$ cat src/rtl/decoder_if.sv
// Bus bundle between the instruction decoder and its neighbours: PC/fetch,
// register file, ALU, data SRAM and LCD driver.
interface decoder_if;
   logic       cmd_start;
   logic [7:0] instr_byte;
   logic [7:0] operand1;
   logic [7:0] operand2;
   logic       lcd_done;
   logic [7:0] reg_a;
   logic [7:0] reg_b;
   logic [7:0] reg_c;
   logic [7:0] reg_d;
   logic [7:0] reg_flags;
   logic [7:0] res;
   logic [7:0] sram_rd_data;

   logic       pc_hlt;
   logic       jmp_en;
   logic [8:0] jmp_addr;
   logic [1:0] instr_size;
   logic [7:0] sram_addr;
   logic       sram_rd_en;
   logic       sram_wr_en;
   logic [7:0] sram_wr_data;
   logic [7:0] lcd_data;
   logic [7:0] data_loc;
   logic       loc_req;
   logic       strt;
   logic [7:0] reg_wr_data;
   logic [1:0] reg_wr_addr;
   logic       reg_wr_en;
   logic [2:0] alu_inst;
   logic [7:0] op_1;
   logic [7:0] op_2;

   modport master (
      input  cmd_start, instr_byte, operand1, operand2, lcd_done,
             reg_a, reg_b, reg_c, reg_d, reg_flags, res, sram_rd_data,
      output pc_hlt, jmp_en, jmp_addr, instr_size, sram_addr, sram_rd_en,
             sram_wr_en, sram_wr_data, lcd_data, data_loc, loc_req, strt,
             reg_wr_data, reg_wr_addr, reg_wr_en, alu_inst, op_1, op_2
   );

   modport slave (
      output cmd_start, instr_byte, operand1, operand2, lcd_done,
             reg_a, reg_b, reg_c, reg_d, reg_flags, res, sram_rd_data,
      input  pc_hlt, jmp_en, jmp_addr, instr_size, sram_addr, sram_rd_en,
             sram_wr_en, sram_wr_data, lcd_data, data_loc, loc_req, strt,
             reg_wr_data, reg_wr_addr, reg_wr_en, alu_inst, op_1, op_2
   );
endinterface

$ cat src/rtl/decoder.sv
// Instruction decode/execute controller of the 8-bit CPU: samples one
// instruction per cmd_start and drives register, SRAM, ALU, jump and LCD control.
module decoder (
   input  logic      clk,
   input  logic      sys_rst,
   decoder_if.master bus
);

   typedef enum logic [2:0] {IDLE, FETCH, EXEC, MEM, ALUWB, LCDW, DONE} state_t;

   state_t     state_q;
   logic [7:0] instr_q;
   logic       pc_hlt_q;
   logic       jmp_en_q;
   logic [8:0] jmp_addr_q;
   logic [1:0] instr_size_q;
   logic [7:0] sram_addr_q;
   logic       sram_rd_en_q;
   logic       sram_wr_en_q;
   logic [7:0] sram_wr_data_q;
   logic [7:0] lcd_data_q;
   logic [7:0] data_loc_q;
   logic       loc_req_q;
   logic       strt_q;
   logic [7:0] reg_wr_data_q;
   logic [1:0] reg_wr_addr_q;
   logic       reg_wr_en_q;
   logic [2:0] alu_inst_q;
   logic [7:0] op_1_q;
   logic [7:0] op_2_q;

   logic [7:0] rd_val;
   logic [7:0] rs_val;
   logic       unused_bits;

   function automatic logic [7:0] reg_sel(input logic [1:0] idx,
                                          input logic [7:0] a, b, c, d);
      case (idx)
         2'd0:    reg_sel = a;
         2'd1:    reg_sel = b;
         2'd2:    reg_sel = c;
         default: reg_sel = d;
      endcase
   endfunction

   function automatic logic [1:0] size_of(input logic [7:0] ins);
      if (ins[7]) size_of = 2'd1;
      else begin
         case (ins[6:4])
            3'd1, 3'd2, 3'd3, 3'd5: size_of = 2'd2;
            3'd4:                   size_of = 2'd3;
            default:                size_of = 2'd1;
         endcase
      end
   endfunction

   // Jump condition: 0 always, 1 Z, 2 C, 3 N.
   function automatic logic cond_true(input logic [1:0] cond, input logic [2:0] flags);
      case (cond)
         2'd0:    cond_true = 1'b1;
         2'd1:    cond_true = flags[0];
         2'd2:    cond_true = flags[1];
         default: cond_true = flags[2];
      endcase
   endfunction

   always_comb begin
      rd_val = reg_sel(bus.instr_byte[3:2], bus.reg_a, bus.reg_b, bus.reg_c, bus.reg_d);
      rs_val = reg_sel(bus.instr_byte[1:0], bus.reg_a, bus.reg_b, bus.reg_c, bus.reg_d);
   end

   assign unused_bits = ^{bus.operand2[7:1], bus.reg_flags[7:3]};

   always_ff @(posedge clk or posedge sys_rst) begin
      if (sys_rst) begin
         state_q        <= IDLE;
         instr_q        <= '0;
         pc_hlt_q       <= 1'b0;
         jmp_en_q       <= 1'b0;
         jmp_addr_q     <= '0;
         instr_size_q   <= '0;
         sram_addr_q    <= '0;
         sram_rd_en_q   <= 1'b0;
         sram_wr_en_q   <= 1'b0;
         sram_wr_data_q <= '0;
         lcd_data_q     <= '0;
         data_loc_q     <= '0;
         loc_req_q      <= 1'b0;
         strt_q         <= 1'b0;
         reg_wr_data_q  <= '0;
         reg_wr_addr_q  <= '0;
         reg_wr_en_q    <= 1'b0;
         alu_inst_q     <= '0;
         op_1_q         <= '0;
         op_2_q         <= '0;
      end else begin
         // Strobes are single-cycle unless re-asserted below.
         jmp_en_q     <= 1'b0;
         sram_rd_en_q <= 1'b0;
         sram_wr_en_q <= 1'b0;
         strt_q       <= 1'b0;
         loc_req_q    <= 1'b0;
         reg_wr_en_q  <= 1'b0;

         case (state_q)
            IDLE:  if (bus.cmd_start && !pc_hlt_q) state_q <= FETCH;
            FETCH: state_q <= EXEC;
            EXEC: begin
               instr_q      <= bus.instr_byte;
               instr_size_q <= size_of(bus.instr_byte);
               state_q      <= DONE;
               if (bus.instr_byte[7]) begin
                  op_1_q     <= rd_val;
                  op_2_q     <= rs_val;
                  alu_inst_q <= bus.instr_byte[6:4];
                  state_q    <= ALUWB;
               end else begin
                  case (bus.instr_byte[6:4])
                     3'd0: begin
                        reg_wr_addr_q <= bus.instr_byte[3:2];
                        reg_wr_data_q <= rs_val;
                        reg_wr_en_q   <= 1'b1;
                     end
                     3'd1: begin
                        reg_wr_addr_q <= bus.instr_byte[3:2];
                        reg_wr_data_q <= bus.operand1;
                        reg_wr_en_q   <= 1'b1;
                     end
                     3'd2: begin
                        sram_addr_q   <= bus.operand1;
                        sram_rd_en_q  <= 1'b1;
                        reg_wr_addr_q <= bus.instr_byte[3:2];
                        state_q       <= MEM;
                     end
                     3'd3: begin
                        sram_addr_q    <= bus.operand1;
                        sram_wr_data_q <= rd_val;
                        sram_wr_en_q   <= 1'b1;
                     end
                     3'd4: begin
                        jmp_addr_q <= {bus.operand2[0], bus.operand1};
                        jmp_en_q   <= cond_true(bus.instr_byte[1:0], bus.reg_flags[2:0]);
                     end
                     3'd5: begin
                        lcd_data_q <= rd_val;
                        data_loc_q <= bus.operand1;
                        strt_q     <= 1'b1;
                        loc_req_q  <= bus.instr_byte[0];
                        state_q    <= LCDW;
                     end
                     3'd7: if (bus.instr_byte[3:0] == 4'hF) pc_hlt_q <= 1'b1;
                     default: ;
                  endcase
               end
            end
            MEM: begin
               reg_wr_data_q <= bus.sram_rd_data;
               reg_wr_en_q   <= 1'b1;
               state_q       <= DONE;
            end
            ALUWB: begin
               reg_wr_addr_q <= instr_q[3:2];
               reg_wr_data_q <= bus.res;
               reg_wr_en_q   <= 1'b1;
               state_q       <= DONE;
            end
            LCDW: if (bus.lcd_done) state_q <= DONE;
            // Wait for cmd_start to drop so a held request runs only once.
            DONE: if (!bus.cmd_start) state_q <= IDLE;
            default: state_q <= IDLE;
         endcase
      end
   end

   assign bus.pc_hlt       = pc_hlt_q;
   assign bus.jmp_en       = jmp_en_q;
   assign bus.jmp_addr     = jmp_addr_q;
   assign bus.instr_size   = instr_size_q;
   assign bus.sram_addr    = sram_addr_q;
   assign bus.sram_rd_en   = sram_rd_en_q;
   assign bus.sram_wr_en   = sram_wr_en_q;
   assign bus.sram_wr_data = sram_wr_data_q;
   assign bus.lcd_data     = lcd_data_q;
   assign bus.data_loc     = data_loc_q;
   assign bus.loc_req      = loc_req_q;
   assign bus.strt         = strt_q;
   assign bus.reg_wr_data  = reg_wr_data_q;
   assign bus.reg_wr_addr  = reg_wr_addr_q;
   assign bus.reg_wr_en    = reg_wr_en_q;
   assign bus.alu_inst     = alu_inst_q;
   assign bus.op_1         = op_1_q;
   assign bus.op_2         = op_2_q;

endmodule

$ cat src/flat_wrapper.sv
// flat-port wrapper written by rule: the top's interface ports become plain ports
module decoder_flat 
  (clk, sys_rst, bus_cmd_start, bus_instr_byte, bus_operand1, bus_operand2, bus_lcd_done, bus_reg_a, bus_reg_b, bus_reg_c, bus_reg_d, bus_reg_flags, bus_res, bus_sram_rd_data, bus_pc_hlt, bus_jmp_en, bus_jmp_addr, bus_instr_size, bus_sram_addr, bus_sram_rd_en, bus_sram_wr_en, bus_sram_wr_data, bus_lcd_data, bus_data_loc, bus_loc_req, bus_strt, bus_reg_wr_data, bus_reg_wr_addr, bus_reg_wr_en, bus_alu_inst, bus_op_1, bus_op_2);
  decoder_if bus_i ();
  input  logic clk;
  input  logic sys_rst;
  input wire logic [$bits(bus_i.cmd_start)-1:0] bus_cmd_start;
  input wire logic [$bits(bus_i.instr_byte)-1:0] bus_instr_byte;
  input wire logic [$bits(bus_i.operand1)-1:0] bus_operand1;
  input wire logic [$bits(bus_i.operand2)-1:0] bus_operand2;
  input wire logic [$bits(bus_i.lcd_done)-1:0] bus_lcd_done;
  input wire logic [$bits(bus_i.reg_a)-1:0] bus_reg_a;
  input wire logic [$bits(bus_i.reg_b)-1:0] bus_reg_b;
  input wire logic [$bits(bus_i.reg_c)-1:0] bus_reg_c;
  input wire logic [$bits(bus_i.reg_d)-1:0] bus_reg_d;
  input wire logic [$bits(bus_i.reg_flags)-1:0] bus_reg_flags;
  input wire logic [$bits(bus_i.res)-1:0] bus_res;
  input wire logic [$bits(bus_i.sram_rd_data)-1:0] bus_sram_rd_data;
  output wire logic [$bits(bus_i.pc_hlt)-1:0] bus_pc_hlt;
  output wire logic [$bits(bus_i.jmp_en)-1:0] bus_jmp_en;
  output wire logic [$bits(bus_i.jmp_addr)-1:0] bus_jmp_addr;
  output wire logic [$bits(bus_i.instr_size)-1:0] bus_instr_size;
  output wire logic [$bits(bus_i.sram_addr)-1:0] bus_sram_addr;
  output wire logic [$bits(bus_i.sram_rd_en)-1:0] bus_sram_rd_en;
  output wire logic [$bits(bus_i.sram_wr_en)-1:0] bus_sram_wr_en;
  output wire logic [$bits(bus_i.sram_wr_data)-1:0] bus_sram_wr_data;
  output wire logic [$bits(bus_i.lcd_data)-1:0] bus_lcd_data;
  output wire logic [$bits(bus_i.data_loc)-1:0] bus_data_loc;
  output wire logic [$bits(bus_i.loc_req)-1:0] bus_loc_req;
  output wire logic [$bits(bus_i.strt)-1:0] bus_strt;
  output wire logic [$bits(bus_i.reg_wr_data)-1:0] bus_reg_wr_data;
  output wire logic [$bits(bus_i.reg_wr_addr)-1:0] bus_reg_wr_addr;
  output wire logic [$bits(bus_i.reg_wr_en)-1:0] bus_reg_wr_en;
  output wire logic [$bits(bus_i.alu_inst)-1:0] bus_alu_inst;
  output wire logic [$bits(bus_i.op_1)-1:0] bus_op_1;
  output wire logic [$bits(bus_i.op_2)-1:0] bus_op_2;
  assign bus_i.cmd_start = bus_cmd_start;
  assign bus_i.instr_byte = bus_instr_byte;
  assign bus_i.operand1 = bus_operand1;
  assign bus_i.operand2 = bus_operand2;
  assign bus_i.lcd_done = bus_lcd_done;
  assign bus_i.reg_a = bus_reg_a;
  assign bus_i.reg_b = bus_reg_b;
  assign bus_i.reg_c = bus_reg_c;
  assign bus_i.reg_d = bus_reg_d;
  assign bus_i.reg_flags = bus_reg_flags;
  assign bus_i.res = bus_res;
  assign bus_i.sram_rd_data = bus_sram_rd_data;
  assign bus_pc_hlt = bus_i.pc_hlt;
  assign bus_jmp_en = bus_i.jmp_en;
  assign bus_jmp_addr = bus_i.jmp_addr;
  assign bus_instr_size = bus_i.instr_size;
  assign bus_sram_addr = bus_i.sram_addr;
  assign bus_sram_rd_en = bus_i.sram_rd_en;
  assign bus_sram_wr_en = bus_i.sram_wr_en;
  assign bus_sram_wr_data = bus_i.sram_wr_data;
  assign bus_lcd_data = bus_i.lcd_data;
  assign bus_data_loc = bus_i.data_loc;
  assign bus_loc_req = bus_i.loc_req;
  assign bus_strt = bus_i.strt;
  assign bus_reg_wr_data = bus_i.reg_wr_data;
  assign bus_reg_wr_addr = bus_i.reg_wr_addr;
  assign bus_reg_wr_en = bus_i.reg_wr_en;
  assign bus_alu_inst = bus_i.alu_inst;
  assign bus_op_1 = bus_i.op_1;
  assign bus_op_2 = bus_i.op_2;
  decoder u_core (.clk(clk), .sys_rst(sys_rst), .bus(bus_i));
endmodule
$ cat config.mk
export PLATFORM = ihp-sg13g2
export DESIGN_NAME = decoder_flat
export DESIGN_NICKNAME = d
export VERILOG_FILES = /design/src/rtl/decoder_if.sv /design/src/rtl/decoder.sv /design/src/flat_wrapper.sv
export SDC_FILE = /design/constraint.sdc
export NUM_CORES = 1
export LEC_CHECK = 0
export ABC_AREA = 0
export BUFFER_PORTS_ARGS = -buffer_cell sg13g2_buf_2
export CAP_MARGIN = 10
export CORE_UTILIZATION = 54
export DETAILED_ROUTE_END_ITERATION = 8
export HOLD_SLACK_MARGIN = 0.1
export PLACE_DENSITY = 0.87
export SYNTH_ARGS = -nofsm -noshare
export SYNTH_HDL_FRONTEND = slang
export SYNTH_SLANG_ARGS = --single-unit
$ cat constraint.sdc
create_clock -name clk -period 3.07 [get_ports clk]
set_input_delay 0.4605 -clock clk [delete_from_list [all_inputs] [get_ports clk]]
set_output_delay 0.4605 -clock clk [all_outputs]
set_load 0.01 [all_outputs]
$ cat ihp-sg13g2_excerpts/config.mk
# From ihp-sg13g2/config.mk (excerpt)
# A value set with ?= is a default, which the design's own settings replace.
export DONT_USE_CELLS += \
sg13g2_lgcp_1 \
sg13g2_sighold \
sg13g2_slgcp_1 \
sg13g2_dfrbp_2
export MIN_ROUTING_LAYER    ?= Metal2
export MAX_ROUTING_LAYER    ?= Metal5
$ cat ihp-sg13g2_excerpts/tech.lef
# From ihp-sg13g2/lef/sg13g2_tech.lef (excerpt)
LAYER Metal2
  TYPE ROUTING ;
  DIRECTION VERTICAL ;
  PITCH 0.48 ;
  WIDTH 0.20 ;
END Metal2
LAYER Metal3
  TYPE ROUTING ;
  DIRECTION HORIZONTAL ;
  PITCH 0.42 ;
  WIDTH 0.20 ;
END Metal3
LAYER Metal4
  TYPE ROUTING ;
  DIRECTION VERTICAL ;
  PITCH 0.48 ;
  WIDTH 0.20 ;
END Metal4
LAYER Metal5
  TYPE ROUTING ;
  DIRECTION HORIZONTAL ;
  PITCH 0.42 ;
  WIDTH 0.20 ;
END Metal5
# From ihp-sg13g2/lef/sg13g2_stdcell.lef (excerpt)
SITE CoreSite
  CLASS CORE ;
  SIZE 0.48 BY 3.78 ;
END CoreSite
$ cat ihp-sg13g2_excerpts/setRC.tcl
# From ihp-sg13g2/setRC.tcl (excerpt)
# kohm/um and pF/um, for estimates until the routed wires are extracted.
set_layer_rc -layer Metal2 -resistance 2.53519E-03 -capacitance 1.69121E-04
set_layer_rc -layer Metal3 -resistance 1.54329E-03 -capacitance 1.82832E-04
set_layer_rc -layer Metal4 -resistance 6.31424E-04 -capacitance 1.66454E-04
set_layer_rc -layer Metal5 -resistance 6.84051E-04 -capacitance 8.57431E-05
set_wire_rc -signal -resistance 2.07259E-03 -capacitance 1.73072E-04
set_wire_rc -clock -resistance 2.48603E-03 -capacitance 1.44812E-04
$ cat ihp-sg13g2_excerpts/cells.lib
/* Excerpt of the cell library that the flow read, with its values unchanged. It holds, for a
   selection of cell families, the type with the most instances after synthesis. Some cells of the
   worst setup path after layout are included. Some of that path's arcs have their delay table, in
   full. Where several tables fit an arc's edges, the slowest sets its delay; tables that set no
   delay on this path are left out. Other cells, attributes and tables are omitted. */
/* ihp-sg13g2/lib/sg13g2_stdcell_typ_1p20V_25C.lib */
library (sg13g2_stdcell_typ_1p20V_25C) {
  delay_model : table_lookup;
  capacitive_load_unit (1,pf);
  leakage_power_unit : "1pW";
  time_unit : "1ns";
  voltage_unit : "1V";
  nom_temperature : 25;
  nom_voltage : 1.2;
  operating_conditions (sg13g2_stdcell_typ_1p20V_25C) {
    process : 1;
    temperature : 25;
    voltage : 1.2;
  }
  lu_table_template (TIMING_DELAY_7x7ds1) {
    variable_1 : input_net_transition;
    variable_2 : total_output_net_capacitance;
  }
  cell (sg13g2_a22oi_1) {
    area : 10.8486;
    cell_leakage_power : 138.865;
    pin (Y) {
      direction : "output";
      function : "!((A1*A2)+(B1*B2))";
    }
    pin (A1) {
      direction : "input";
      capacitance : 0.00310361;
    }
    pin (A2) {
      direction : "input";
      capacitance : 0.00309569;
    }
    pin (B1) {
      direction : "input";
      capacitance : 0.00303787;
    }
    pin (B2) {
      direction : "input";
      capacitance : 0.00301539;
    }
  }
  cell (sg13g2_dfrbpq_1) {
    area : 48.9888;
    cell_leakage_power : 510.516;
    pin (Q) {
      direction : "output";
      function : "IQ";
      timing () {
        related_pin : "CLK";
        timing_sense : non_unate;
        timing_type : rising_edge;
        cell_fall (TIMING_DELAY_7x7ds1) {
          index_1 ("0.0186, 0.0966, 0.174, 0.3294, 0.6408, 1.263, 2.5074");
          index_2 ("0.001, 0.0234, 0.039, 0.0648, 0.108, 0.18, 0.3");
          values ( \
            "0.154285, 0.209118, 0.243731, 0.300859, 0.396453, 0.555453, 0.820278", \
            "0.191894, 0.246853, 0.281603, 0.338701, 0.434144, 0.593605, 0.857955", \
            "0.217177, 0.272107, 0.306819, 0.363899, 0.459339, 0.618299, 0.883161", \
            "0.253708, 0.308658, 0.343414, 0.400468, 0.495945, 0.654813, 0.919667", \
            "0.304544, 0.359502, 0.394272, 0.451322, 0.546755, 0.705678, 0.97054", \
            "0.373717, 0.428682, 0.463415, 0.520528, 0.615938, 0.774976, 1.03977", \
            "0.460282, 0.51517, 0.549932, 0.607023, 0.702482, 0.861511, 1.12629" \
          );
        }
      }
    }
    pin (CLK) {
      direction : "input";
      capacitance : 0.00276968;
    }
    pin (D) {
      direction : "input";
      capacitance : 0.00141962;
    }
    pin (RESET_B) {
      direction : "input";
      capacitance : 0.00508666;
    }
    ff (IQ,IQN) {
      clear : "RESET_B'";
      clocked_on : "CLK";
      next_state : "D";
    }
  }
  cell (sg13g2_mux2_1) {
    area : 18.144;
    cell_leakage_power : 246.339;
    pin (X) {
      direction : "output";
      function : "(!S*A0)+(S*A1)";
      timing () {
        related_pin : "S";
        timing_sense : negative_unate;
        timing_type : combinational;
        when : "(A0 * !A1)";
        cell_fall (TIMING_DELAY_7x7ds1) {
          index_1 ("0.0186, 0.0966, 0.174, 0.3294, 0.6408, 1.263, 2.5074");
          index_2 ("0.001, 0.0234, 0.039, 0.0648, 0.108, 0.18, 0.3");
          values ( \
            "0.138607, 0.204684, 0.240811, 0.299048, 0.395457, 0.555442, 0.821987", \
            "0.171992, 0.237997, 0.274246, 0.332492, 0.428918, 0.58914, 0.855724", \
            "0.193266, 0.259153, 0.295551, 0.353757, 0.450214, 0.610351, 0.876965", \
            "0.223782, 0.289763, 0.326061, 0.384371, 0.480781, 0.640974, 0.90745", \
            "0.268417, 0.334422, 0.370815, 0.429111, 0.525507, 0.685743, 0.952196", \
            "0.330238, 0.396961, 0.433315, 0.491585, 0.588106, 0.748273, 1.01484", \
            "0.412935, 0.481315, 0.517845, 0.576458, 0.672935, 0.833431, 1.0999" \
          );
        }
      }
    }
    pin (A0) {
      direction : "input";
      capacitance : 0.00278055;
    }
    pin (A1) {
      direction : "input";
      capacitance : 0.00288461;
    }
    pin (S) {
      direction : "input";
      capacitance : 0.00505031;
    }
  }
  cell (sg13g2_nand3_1) {
    area : 9.072;
    cell_leakage_power : 87.1848;
    pin (Y) {
      direction : "output";
      function : "!(A*B*C)";
    }
    pin (A) {
      direction : "input";
      capacitance : 0.00287977;
    }
    pin (B) {
      direction : "input";
      capacitance : 0.00300949;
    }
    pin (C) {
      direction : "input";
      capacitance : 0.00297917;
    }
  }
  cell (sg13g2_nor2b_1) {
    area : 9.072;
    pin (Y) {
      direction : "output";
      function : "!(A+!B_N)";
      timing () {
        related_pin : "A";
        timing_sense : negative_unate;
        timing_type : combinational;
        cell_rise (TIMING_DELAY_7x7ds1) {
          index_1 ("0.0186, 0.0966, 0.174, 0.3294, 0.6408, 1.263, 2.5074");
          index_2 ("0.001, 0.0234, 0.039, 0.0648, 0.108, 0.18, 0.3");
          values ( \
            "0.035322, 0.168088, 0.258256, 0.406608, 0.655046, 1.06863, 1.75833", \
            "0.0582541, 0.20336, 0.293643, 0.442558, 0.691437, 1.1055, 1.79641", \
            "0.0706163, 0.236802, 0.328509, 0.477004, 0.725775, 1.13966, 1.83025", \
            "0.0874777, 0.29499, 0.396034, 0.549591, 0.798989, 1.21307, 1.90281", \
            "0.110197, 0.382883, 0.507566, 0.682776, 0.945476, 1.363, 2.05223", \
            "0.139934, 0.503086, 0.664438, 0.88547, 1.19399, 1.64713, 2.34657", \
            "0.178388, 0.659803, 0.878622, 1.17002, 1.56731, 2.11396, 2.89765" \
          );
        }
      }
    }
    pin (A) {
      direction : "input";
      capacitance : 0.00292348;
    }
    pin (B_N) {
      direction : "input";
      capacitance : 0.00226593;
    }
  }
}
The excerpt's cells in the synthesized netlist

Cells by type:

| cell type                     | count | area of all instances (sq um) |
|---|---|---|
| dfrbpq_1                      | 84    | 4115.1 |
| mux2_1                        | 74    | 1342.7 |
| nand3_1                       | 19    | 172.4 |
| a22oi_1                       | 9     | 97.6 |
| nor2b_1                       | 9     | 81.6 |
| types not in the excerpt (21) | 98    | 1360.8 |
| all cells                     | 293   | 7170.2 |

Cell delays on the worst setup path of the routed design

Extracted parasitics: loads include the wires, and delays are computed at the effective capacitance, not at the whole load.

Path type: register -> register
Clock arrival at the launching flip-flop: 0.3304 ns

Arc by arc:

| cell type | arc      | transitions  | wire delay to the input (ns) | input transition (ns) | fanout | load capacitance (pF) | arc delay (ns) |
|---|---|---|---|---|---|---|---|
| dfrbpq_1  | CLK to Q | rise to fall | 0.0000                       | 0.0334                | 8      | 0.0355                | 0.2426 |
| nor2_2    | B to Y   | fall to rise | 0.0004                       | 0.1140                | 5      | 0.0221                | 0.1345 |
| nand3b_1  | C to Y   | rise to fall | 0.0002                       | 0.1192                | 5      | 0.0212                | 0.2206 |
| nor2b_1   | A to Y   | fall to rise | 0.0002                       | 0.2049                | 8      | 0.0630                | 0.4797 |
| buf_1     | A to X   | rise to rise | 0.0019                       | 0.5276                | 6      | 0.0468                | 0.2964 |
| mux2_1    | S to X   | rise to fall | 0.0007                       | 0.1971                | 1      | 0.0054                | 0.2106 |

Data arrival time: 1.9182 ns
Data required time: 3.2845 ns
Slack: 1.3664 ns

==> summary.md <==
| Metric | Value |
|---|---|
| DR vias | 3052 |
| Post-Syn Area | 7171 um2 |
| Final Core Density | 0.6953 |
| RSZ-0062 raised after global routing | false |
| Die Span X | 150.2 um |
| Yosys cell types | 26 |
| Post-Route Setup TNS | 0 ns |
| # IOs | 163 |
| Fin crit period | 1.704 ns |
| Setup violators final | 0 |
| CTS buffer count | 17 |
| Row cnt | 30 |
| Worst reg2reg path endpoint | u_core.bus.data_loc[5] |
| Power density cells | 460.0 nW/um2 |
| Yosys warns | 1 |
| Max-Cap Viols | 0 |
| Sw power | 0.0009846 W |
| GPL Wtd Cong | 0.5013 |
| CP required | 3.28 ns |
| Clock skew | 0.004795 ns |
| VDD IR-drop max | 4996 uV |
| Tap Count | 0 |
| Synthesized area per cell | 24.47 um2 |
| TritonCTS clock tree | built |
| Worst R2R Setup Slack | 1.37 ns |
| Switching Share | 0.2366 |
| Resize count post-CTS | 0 |
| N_diodes | 0 |
| Setup crit end kind | flip-flop |
| Slowest cell on crit path | nor2b_1 |
| Dpl cells | 457 |
| ANT nets after route | 0 |
| Total core area | 13010 um2 |
| Port Buf Inserts | 150 |
| Sequential area share after synthesis | 0.5739 |
| WL/cell | 33.88 um |
| Worst path cell trace | nor2_2 > nand3b_1 > nor2b_1 > buf_1 > mux2_1 |
| Max Fclk | 587.0 MHz |
| Fin. Hold Viols | 0 |
| Leakage power | 314.6 nW |
| H-tree levels | 4 |
| Slew headroom | 0.7896 |
| Worst Hold End | u_core.bus.alu_inst[2] |
| Die Ht | 150.2 um |
| R2r startpoint | u_core.state_q[2] |
| Router iterations before antenna repair | 4 |
| Startpoint of the worst hold path | u_core.bus.alu_inst[2] |
| Predominant post-synthesis flop cell | dfrbpq_1 |
| Worst hold path depth | 2 |
| Global-route usage over all layers | 0.09931 |
| Vias in the first global route | 3142 |
| Slew @ Worst Pin | 0.5277 ns |
| Cells after synthesis | 293 |
| Fill cells | 588 |
| Overflow after GRT | 0 |
| Nets | 560 |
| Fin crit share | 0.5549 |
| Later-pin clock latency in the skew report | 0.33 ns |
| WS Path Type | flip-flop to flip-flop |
| Finished Layout Cells | 486 |
| Crit path max fanout | 8 |
| Post-CTS Setup Repair Bufs | 0 |
| Cts hold-fix bufs | 0 |
| R2R cell count | 5 |
| Most frequent cells in the layout | buf_2 (150), dfrbpq_1 (84), mux2_1 (74) |
| Final slew viol count | 0 |
| Share of cells above drive strength 1 | 0.3519 |
| Max-fanout violation count | 1 |
| Initial antenna violation count | 0 |
| Internal | 0.003176 W |
| Clk root buf | buf_4 |
| Clk buf depth | 2 |
| Vias per cell | 6.280 |
| CP arrival | 1.92 ns |
| First-pass GRT wire length | 24.35 mm |
| # DRC | 0 |
| Failing checks | max-fanout violations |
| DR iter-0 viols | 186 |
| Max incr delay on CP | 0.48 ns |
| Sequential power share | 0.557 |
| Final WL | 16.47 mm |
| Hpwl dp | 13.48 mm |
| Leading cell type in the layout, fill and taps excluded | buf_2 |
| Clk sink count | 84 |
| Worst-path clk slew | 0.03 ns |
| Run status | finished, violations left |
| Min-delay worst type | flip-flop to flip-flop |
| Pin count of the biggest net entering global routing | 17 |
| Initial Util | 0.5512 |
| #FFs+latches synth | 84 |
| Syn nets | 377 |
| Startpoint types | flip-flop |
| Die area | 22570 um2 |
| Logic pwr share | 0.278 |
| Clk network pwr share | 0.166 |
| Area delta synth->final | 26.14% |
[kinds of logic (layout without fill, tap and decap cells)]
kind of cell / count (synthesis) / after routing / synth area share
AOI/OAI and AO/OA: 25 / 25 / 0.03563
buffers and inverters: 26 / 219 / 0.03062
DFF: 84 / 84 / 0.5739
muxes: 90 / 90 / 0.2723
and+or+nand+nor: 68 / 68 / 0.08755
[registers in the layout (all words and copies together), names as in the netlist, 8 cells and up]
name and flops:
u_core.bus.op_2 8, u_core.bus.reg_wr_data 8, u_core.bus.op_1 8, u_core.bus.sram_wr_data 8, u_core.bus.lcd_data 8, u_core.bus.jmp_addr 9, u_core.bus.data_loc 8, u_core.bus.sram_addr 8
[per-stage QoR]
step	hold slack (ns)	area (um2)	power, W	setup WS [ns]
floorplan	0.2870	7171	0.002954	0.9470
global placement	0.2743	8588	0.003438	1.200
finish	0.2842	9045	0.004161	1.366
CTS	0.2852	9045	0.004180	1.332
detailed placement	0.2757	8588	0.003489	1.170
global route	0.2949	9045	0.004348	1.186
[worst max path at each step]
| stage | cells after the start | slack [ns] | startpoint | end |
|---|---|---|---|---|
| after global placement | 5 | 1.20 | bus_instr_byte[7] | u_core.bus.data_loc[7] |
| after CTS | 5 | 1.33 | u_core.state_q[2] | u_core.bus.data_loc[5] |
| after floorplan | 1 | 0.95 | sys_rst | u_core.bus.alu_inst[0] |
| final | 5 | 1.37 | u_core.state_q[2] | u_core.bus.data_loc[5] |
| after global routing | 5 | 1.19 | u_core.state_q[2] | u_core.bus.data_loc[6] |
| after detailed placement | 5 | 1.17 | bus_instr_byte[7] | u_core.bus.data_loc[5] |
[synth_stat cells (all sizes together), types with 5 or more instances]
cell	number	area share
dfrbpq	84	0.57
mux2	74	0.19
nand3	19	0.024
buf	18	0.025
mux4	16	0.085
nand2	11	0.012
a22oi	9	0.014
nor2b	9	0.011
inv	8	0.0061
nand4	8	0.012
o21ai	7	0.0089
a21oi	6	0.0076
nor2	6	0.0076
nor4	5	0.0076
[power by group through the flow]
stage          Sequential [W]  Combinational, W  Clock (W)
2_1_floorplan         0.00238          0.000575          0
4_1_cts               0.00232           0.00117   0.000695
3_5_place_dp          0.00233           0.00116          0
5_1_grt               0.00236           0.00124   0.000742
6_report              0.00232           0.00116   0.000689
3_3_place_gp          0.00231           0.00112          0
[worst max-delay path, delay by kind of cell, from the launching register on]
family / cells / cell delay (ns)
flip-flops: 1 / 0.24
AND/OR/NAND/NOR: 3 / 0.83
buffers and inverters: 1 / 0.30
multiplexers: 1 / 0.21
[area by class of cell]
class / count / area [um2] / area share
inverters: 8 / 43.55 / 0.004814
clock inverters: 12 / 65.32 / 0.007222
multi-input cells: 183 / 2836 / 0.3135
repair buffers: 182 / 1593 / 0.1761
clock buffers: 17 / 391.9 / 0.04333
flip-flops and latches: 84 / 4115 / 0.4550
[metal layers]
| layer | wire [um] | GRT usage | share of wire |
|---|---|---|---|
| Metal5 | 0 | 0 | 0 |
| Metal4 | 566 | 0.002660 | 0.034 |
| Metal3 | 6238 | 0.1351 | 0.38 |
| Metal2 | 9661 | 0.2762 | 0.59 |
Power figures use the tool's default switching activity.
